<file path="src/rtl/pipeline_pkg.sv">
// Shared constants for the pipeline datapath registers: data width and
// reset/NOP words usable as RESET_VAL at stage boundaries.
package pipeline_pkg;

  localparam int XLEN = 32;

  localparam logic [XLEN-1:0] ZERO_WORD = 32'h0000_0000;
  // addi x0, x0, 0 -- canonical RISC-V NOP, used when a boundary must reset to a bubble
  localparam logic [XLEN-1:0] NOP_INSTR = 32'h0000_0013;

endpackage

</file>
<file path="src/rtl/pipeline_stage.sv">
// One enable-gated register slice: loads d when en is high, holds otherwise,
// and clears asynchronously to RESET_VAL while rst is low.
module pipeline_stage
  import pipeline_pkg::*;
#(
  parameter int               WIDTH     = XLEN,
  parameter logic [WIDTH-1:0] RESET_VAL = {WIDTH{1'b0}}
) (
  input  logic             clk,
  input  logic             rst,
  input  logic             en,
  input  logic [WIDTH-1:0] d,
  output logic [WIDTH-1:0] q
);

  logic [WIDTH-1:0] r_q;

  // Capture on enable, hold on stall; reset clears without a clock.
  always_ff @(posedge clk or negedge rst) begin
    if (!rst) begin
      r_q <= RESET_VAL;
    end else if (en) begin
      r_q <= d;
    end else begin
      r_q <= r_q;
    end
  end

  assign q = r_q;

endmodule

</file>
<file path="src/rtl/pipeline_latch.sv">
// Parameterised inter-stage pipeline register: STAGES cascaded enable-gated
// slices sharing clock, reset and enable; Out comes straight from the last flop.
module pipeline_latch
  import pipeline_pkg::*;
#(
  parameter int               WIDTH     = XLEN,
  parameter logic [WIDTH-1:0] RESET_VAL = {WIDTH{1'b0}},
  parameter int               STAGES    = 1
) (
  input  logic             clk,
  input  logic             rst,
  input  logic             en,
  input  logic [WIDTH-1:0] In,
  output logic [WIDTH-1:0] Out
);

  if (WIDTH < 1) begin : g_bad_width
    $error("pipeline_latch: WIDTH must be >= 1");
  end
  if (STAGES < 1) begin : g_bad_stages
    $error("pipeline_latch: STAGES must be >= 1");
  end

  // w_chain[0] is the upstream input; w_chain[i+1] is the output of slice i.
  logic [STAGES:0][WIDTH-1:0] w_chain;

  assign w_chain[0] = In;

  for (genvar i = 0; i < STAGES; i++) begin : g_stage
    pipeline_stage #(
      .WIDTH    (WIDTH),
      .RESET_VAL(RESET_VAL)
    ) u_stage (
      .clk(clk),
      .rst(rst),
      .en (en),
      .d  (w_chain[i]),
      .q  (w_chain[i+1])
    );
  end

  assign Out = w_chain[STAGES];

endmodule

</file>
<file path="config.mk">
export PLATFORM = ihp-sg13g2
export DESIGN_NAME = pipeline_latch
export DESIGN_NICKNAME = d
export VERILOG_FILES = /design/src/rtl/pipeline_pkg.sv /design/src/rtl/pipeline_stage.sv /design/src/rtl/pipeline_latch.sv
export SDC_FILE = /design/constraint.sdc
export NUM_CORES = 1
export LEC_CHECK = 0
export BUFFER_PORTS_ARGS = -buffer_cell sg13g2_buf_2
export CAP_MARGIN = 20
export CORE_MARGIN = 24
export CORE_UTILIZATION = 48
export CTS_BUF_LIST = sg13g2_buf_4 sg13g2_buf_8
export DETAILED_ROUTE_END_ITERATION = 10
export GPL_ROUTABILITY_DRIVEN = 0
export PLACE_DENSITY = 0.83
export RECOVER_POWER = 100
export SETUP_SLACK_MARGIN = 0.1
export SLEW_MARGIN = 20
export SYNTH_ARGS = -nofsm -noshare
export SYNTH_HDL_FRONTEND = slang
export SYNTH_SLANG_ARGS = --single-unit
</file>
<file path="constraint.sdc">
create_clock -name clk -period 0.8 [get_ports clk]
set_input_delay 0.08 -clock clk [delete_from_list [all_inputs] [get_ports clk]]
set_output_delay 0.08 -clock clk [all_outputs]
set_load 0.01 [all_outputs]
</file>
==> results of run 1 <==
==> metal layers <==
layer   part of all wire  wire [um]  global-route usage  vias up
Metal3              0.51       2430              0.0897        0
Metal5                 0          0                   0        -
Metal4                 0          0                   0        0
Metal1                 -          -                   -      427
Metal2              0.49       2310               0.112      337
==> worst max-delay path, stage by stage <==
cell and delay (ns):
buf_1 0.09, buf_8 0.10, buf_1 0.20, mux2_1 0.22
==> path summary, 6_finish.rpt <==
path	startpoint	endpoint	slack (ns)	cells past startpoint
setup / recovery	en	g_stage[0].u_stage.q[18]$_DFFE_PN0P_	0.19	4
hold / removal	In[1]	g_stage[0].u_stage.q[1]$_DFFE_PN0P_	0.05	2
setup reg to reg	g_stage[0].u_stage.q[18]$_DFFE_PN0P_	g_stage[0].u_stage.q[18]$_DFFE_PN0P_	0.37	1
hold reg to reg	g_stage[0].u_stage.q[11]$_DFFE_PN0P_	g_stage[0].u_stage.q[11]$_DFFE_PN0P_	0.31	1
max in group asynchronous	rst	g_stage[0].u_stage.q[5]$_DFFE_PN0P_	0.33	2
min in group asynchronous	rst	g_stage[0].u_stage.q[1]$_DFFE_PN0P_	0.19	1
==> stage by stage <==
stage	setup WS [ns]	power, uW	utilization
CTS	0.206	3520	0.671
floorplan	0.325	2560	-
detailed placement	0.105	2770	0.641
finish	0.191	3440	0.654
global route	0.149	3590	0.654
global placement	0.123	2750	0.641
==> layout make-up <==
cell class                      count  area (um^2)
Clock buffer                        9          131
Multi-Input combinational cell     32          584
Timing Repair Buffer               76          642
Sequential cell                    32         1570
Fill cell                         221         1550
==> cell families after synthesis <==
family,after synthesis
muxes,32
DFF,32
buffers and inverters,4
==> synth_stat cells <==
library cell and number:
mux2_2 2, dfrbpq_1 32, buf_16 4, mux2_1 30
==> report_power, final <==
| group | switching (uW) | internal (uW) |
|---|---|---|
| logic | 152 | 197 |
| registers | 46.4 | 2300 |
| clock network | 337 | 410 |
==> results.json, run 1 <==
{
  "status": "finished clean",
  "yosys-top-cells-area": "dfrbpq_1 67%, mux2_1 23%, buf_16 7.8%",
  "die_x_um": 118,
  "start_util": 0.522,
  "yosysWarnings": 1,
  "final_cell_mix": "42 x buf_1, 32 x dfrbpq_1, 32 x buf_2, 30 x mux2_1, 9 x buf_4",
  "cts.htree.levels": 3,
  "drtIter0Drc": 32,
  "grt_pass1_vias": 928,
  "routed_wl_mm": 4.74,
  "antenna_found_initial": 0,
  "critPathLaunchType": "input pin",
  "cts.sinks": 32,
  "synth.avg_cell_area_um2": 34.3,
  "cts_tree": "done",
  "setup_viol": 0,
  "area_delta_synth_final_pct": 25.3,
  "cts_buffer_depth": 2,
  "slew_violations": 0,
  "vias_per_cell": 5.13,
  "finalInstanceArea_um2": 2920,
  "cp.required_ns": 0.89,
  "cts.clk_slew.worst_paths_ns": 0.04,
  "p_leak_uw": 0.115,
  "final_common_cell": "buf_1",
  "postCtsSetupBuffers": 0,
  "drcViolationCount": 0,
  "yosys.area_share.simple": 0,
  "synth_comb_area_leader": "multiplexers",
  "clock_skew_ns": 0,
  "holdWs_ns": 0.0531,
  "relSlewSlack": 0.913,
  "synth_top_area_share": 0.672,
  "setup_tns_ns": 0,
  "finalCriticalPeriod_ns": 0.609,
  "synthDistinctLibCells": 4,
  "dieArea_um2": 13900,
  "hold_viol": 0,
  "hold_path_class": "in2reg",
  "synth_compound_area_frac": 0,
  "core.rowCount": 17,
  "crit_path_end_kind": "flop",
  "arrival_ns": 0.70,
  "rsz0062_at_grt": "no",
  "taps": 0,
  "ctsResizeCount": 0,
  "ant_nets": 0,
  "power_density_nw_per_um2": 1180,
  "overflow": 0,
  "synth_cells": 68,
  "synthMuxAreaShare": 0.250,
  "worstMarginPinSlew_ns": 0.218,
  "ys_ff_latch": 32,
  "critPathKind": "in2reg",
  "hpwl_mm": 4.04,
  "cap_violations": 0,
  "cts_hold_buf": 0,
  "synthXorXnorAreaFrac": 0,
  "synth_area_um2": 2330,
  "wire_per_inst_um": 31.8,
  "core_area_um2": 4470,
  "peakVddDrop_v": 0.00799,
  "fmax_mhz": 1640,
  "layout-drive-gt1-share": 0.302,
  "cts_root_buf": "buf_4",
  "first_pass_iters": 3,
  "cp_max_fo": 8,
  "final_cell_count_no_fill": 149,
  "drv_fanout": 0,
  "yosysSeqAreaShare": 0.672,
  "clk-insertion-delay-late_ns": 0.21,
  "grt_max_degree": 9,
  "diodes": 0,
  "syn-num-nets": 103,
  "largest_reg_flops": 32,
  "finalNetCount": 186,
  "grt_util_all_layers": 0.0498,
  "place_area_um2": 2870,
  "yosys.area.top_type": "dfrbpq_1",
  "dpl.cell_count": 140,
  "numCtsBuffers": 9,
  "grt_pass1_wl_mm": 7.05,
  "io_pins": 67,
  "port_buffers": 66,
  "fin_crit_sh": 0.761,
  "die_h_um": 118,
  "num_vias": 764
}
Note: power is estimated with default switching activity, not from simulation.
==> run 2: changes to the inputs <==
--- a/config.mk
+++ b/config.mk
@@ -5,14 +5,15 @@
 export SDC_FILE = /design/constraint.sdc
 export NUM_CORES = 1
 export LEC_CHECK = 0
+export ABC_AREA = 1
 export BUFFER_PORTS_ARGS = -buffer_cell sg13g2_buf_2
 export CAP_MARGIN = 20
 export CORE_MARGIN = 24
-export CORE_UTILIZATION = 48
+export CORE_UTILIZATION = 50
 export CTS_BUF_LIST = sg13g2_buf_4 sg13g2_buf_8
 export DETAILED_ROUTE_END_ITERATION = 10
 export GPL_ROUTABILITY_DRIVEN = 0
-export PLACE_DENSITY = 0.83
+export PLACE_DENSITY = 0.82
 export RECOVER_POWER = 100
 export SETUP_SLACK_MARGIN = 0.1
 export SLEW_MARGIN = 20
==> run 2 against run 1 <==
Effect of this change:
- register-to-register slack improved by 0.02 ns
- clock power is 2% higher
- clock skew is the same
- global-route usage increased by 0.40 points
==> results.json, run 2 <==
{
  "diodes": 0,
  "cap_violations": 0,
  "antenna_found_initial": 0,
  "p_leak_uw": 0.149,
  "dpl.cell_count": 209,
  "ctsResizeCount": 0,
  "drtIter0Drc": 53,
  "arrival_ns": 0.71,
  "final_cell_mix": "60 x nand2_2, 46 x buf_1, 36 x nand2_1, 34 x buf_2, 32 x dfrbpq_1",
  "crit_buf_inv": 2,
  "cts_tree": "done",
  "grt_util_all_layers": 0.0538,
  "dr_wl_metal4_um": 34,
  "layout-drive-gt1-share": 0.477,
  "place_area_um2": 3220,
  "yosys.area.top_type": "dfrbpq_1",
  "relSlewSlack": 0.893,
  "synth.avg_cell_area_um2": 20.4,
  "clock_skew_ns": 0,
  "critPathKind": "in2reg",
  "largest_reg_flops": 32,
  "peakVddDrop_v": 0.0160,
  "status": "finished clean",
  "worstMarginPinSlew_ns": 0.268,
  "synth_cells": 136,
  "yosysWarnings": 1,
  "finalPower_uw": 3480,
  "finalCriticalPeriod_ns": 0.614,
  "die_x_um": 122,
  "setup_viol": 0,
  "finalInstanceArea_um2": 3290,
  "start_util": 0.518,
  "fin_crit_sh": 0.767,
  "rsz0062_at_grt": "no",
  "final_common_cell": "nand2_2",
  "grt_pass1_vias": 1199,
  "power_density_nw_per_um2": 1060,
  "pre_cts_slack_ns": 0.0806,
  "first_pass_iters": 3,
  "overflow": 0,
  "ys_ff_latch": 32,
  "worstPathCellList": "buf_1 -> buf_1 -> nand2_1 -> nand2_2",
  "slew_violations": 0,
  "synth_common_cells": "60 x nand2_2, 36 x nand2_1, 32 x dfrbpq_1",
  "fmax_mhz": 1630,
  "postCtsSetupBuffers": 0,
  "syn-num-nets": 171,
  "ant_nets": 0,
  "port_buffers": 66,
  "cts.htree.levels": 3,
  "grt_max_degree": 9,
  "core_area_um2": 5340,
  "die_h_um": 122,
  "routed_wl_mm": 5.67,
  "hold_path_class": "in2reg",
  "drcViolationCount": 0,
  "drv_fanout": 0,
  "clk-insertion-delay-late_ns": 0.21,
  "num_vias": 1056,
  "finalNetCount": 255,
  "io_pins": 67,
  "area_delta_synth_final_pct": 18.8,
  "vias_per_cell": 4.84,
  "crit_path_end_kind": "flop",
  "cts_hold_buf": 0,
  "critPathLaunchType": "input pin",
  "synthDistinctLibCells": 6,
  "hpwl_mm": 4.80,
  "cts_buffer_depth": 2,
  "numCtsBuffers": 9,
  "metal3_length_mm": 2.26,
  "cts.sinks": 32,
  "layout_setup_ws_ns": 0.186,
  "taps": 0,
  "slowest_stage": "buf_1",
  "hold_viol": 0,
  "yosys-top-cells-area": "dfrbpq_1 57%, nand2_2 24%, nand2_1 9.4%",
  "core.rowCount": 19,
  "yosysMostFrequentCell": "nand2_2",
  "wire_per_inst_um": 26.0,
  "setup_tns_ns": 0,
  "grt_pass1_wl_mm": 8.59,
  "cts_root_buf": "buf_4",
  "yosysSeqAreaShare": 0.566,
  "cp.required_ns": 0.89,
  "synth_top_area_share": 0.566,
  "path_common_cell": "buf_1",
  "cpPeakStageDelay_ns": 0.23,
  "final_cell_count_no_fill": 218,
  "ys.flop_type": "dfrbpq_1",
  "cp_max_fo": 7,
  "cts.clk_slew.worst_paths_ns": 0.04,
  "wl_metal2_mm": 3.38,
  "synth_area_um2": 2770,
  "cp_top_family": "buffers and inverters",
  "dieArea_um2": 15000
}
-- run 2: cell types whose count changed in the layout (fill, tap and decap cells not counted), sizes merged --
cell / before / now
inv: 0 / 1
mux2: 32 / 0
nand2: 0 / 96
buf: 85 / 89
-- run 2: where the power goes --
| part | internal, uW | total, uW | switching (uW) |
|---|---|---|---|
| registers | 2290 | 2350 | 56.2 |
| clock network | 410 | 761 | 351 |
| logic | 162 | 367 | 205 |
| total | 2870 | 3480 | 612 |
-- run 2: per-layer routing --
metal / global-route usage / part of all wire / vias to the layer above
Metal5: 0 / 0 / -
Metal2: 0.143 / 0.60 / 447
Metal1: - / - / 603
Metal4: 0 / 0.0060 / 0
Metal3: 0.0796 / 0.40 / 6
-- run 2: cell type report --
cell class                 instances  area (um^2)
timing repair buffer              80          642
multi-input combinational         96          914
sequential                        32         1570
inverter                           1         34.5
clock buffer                       9          131
fill                             291         2050
-- run 2: cell families after synthesis --
kind of cell  synth area share
flops                    0.566
simple gates             0.330
buf+inv                  0.104
-- run 2: worst paths after layout --
kind / startpoint / cells past startpoint / slack [ns] / to
max in group asynchronous: rst / 2 / 0.40 / g_stage[0].u_stage.q[14]$_DFFE_PN0P_
setup reg to reg: g_stage[0].u_stage.q[30]$_DFFE_PN0P_ / 2 / 0.39 / g_stage[0].u_stage.q[30]$_DFFE_PN0P_
hold reg to reg: g_stage[0].u_stage.q[22]$_DFFE_PN0P_ / 2 / 0.28 / g_stage[0].u_stage.q[22]$_DFFE_PN0P_
min in group asynchronous: rst / 2 / 0.28 / g_stage[0].u_stage.q[9]$_DFFE_PN0P_
hold / removal: In[29] / 3 / 0.03 / g_stage[0].u_stage.q[29]$_DFFE_PN0P_
setup / recovery: en / 4 / 0.19 / g_stage[0].u_stage.q[3]$_DFFE_PN0P_
-- run 2: metrics by stage --
stage | hold WS, ns | utilization
detailed placement | 0.253 | 0.603
global placement | 0.255 | 0.603
finish | 0.0337 | 0.616
floorplan | 0.177 | -
global route | 0.0192 | 0.616
CTS | 0.0265 | 0.627
-- run 2: worst reg2reg max path: cells and delay by family, from the launching register on --
family / cells / stage delay [ns]
flip-flops: 1 / 0.19
AND/OR/NAND/NOR: 2 / 0.11
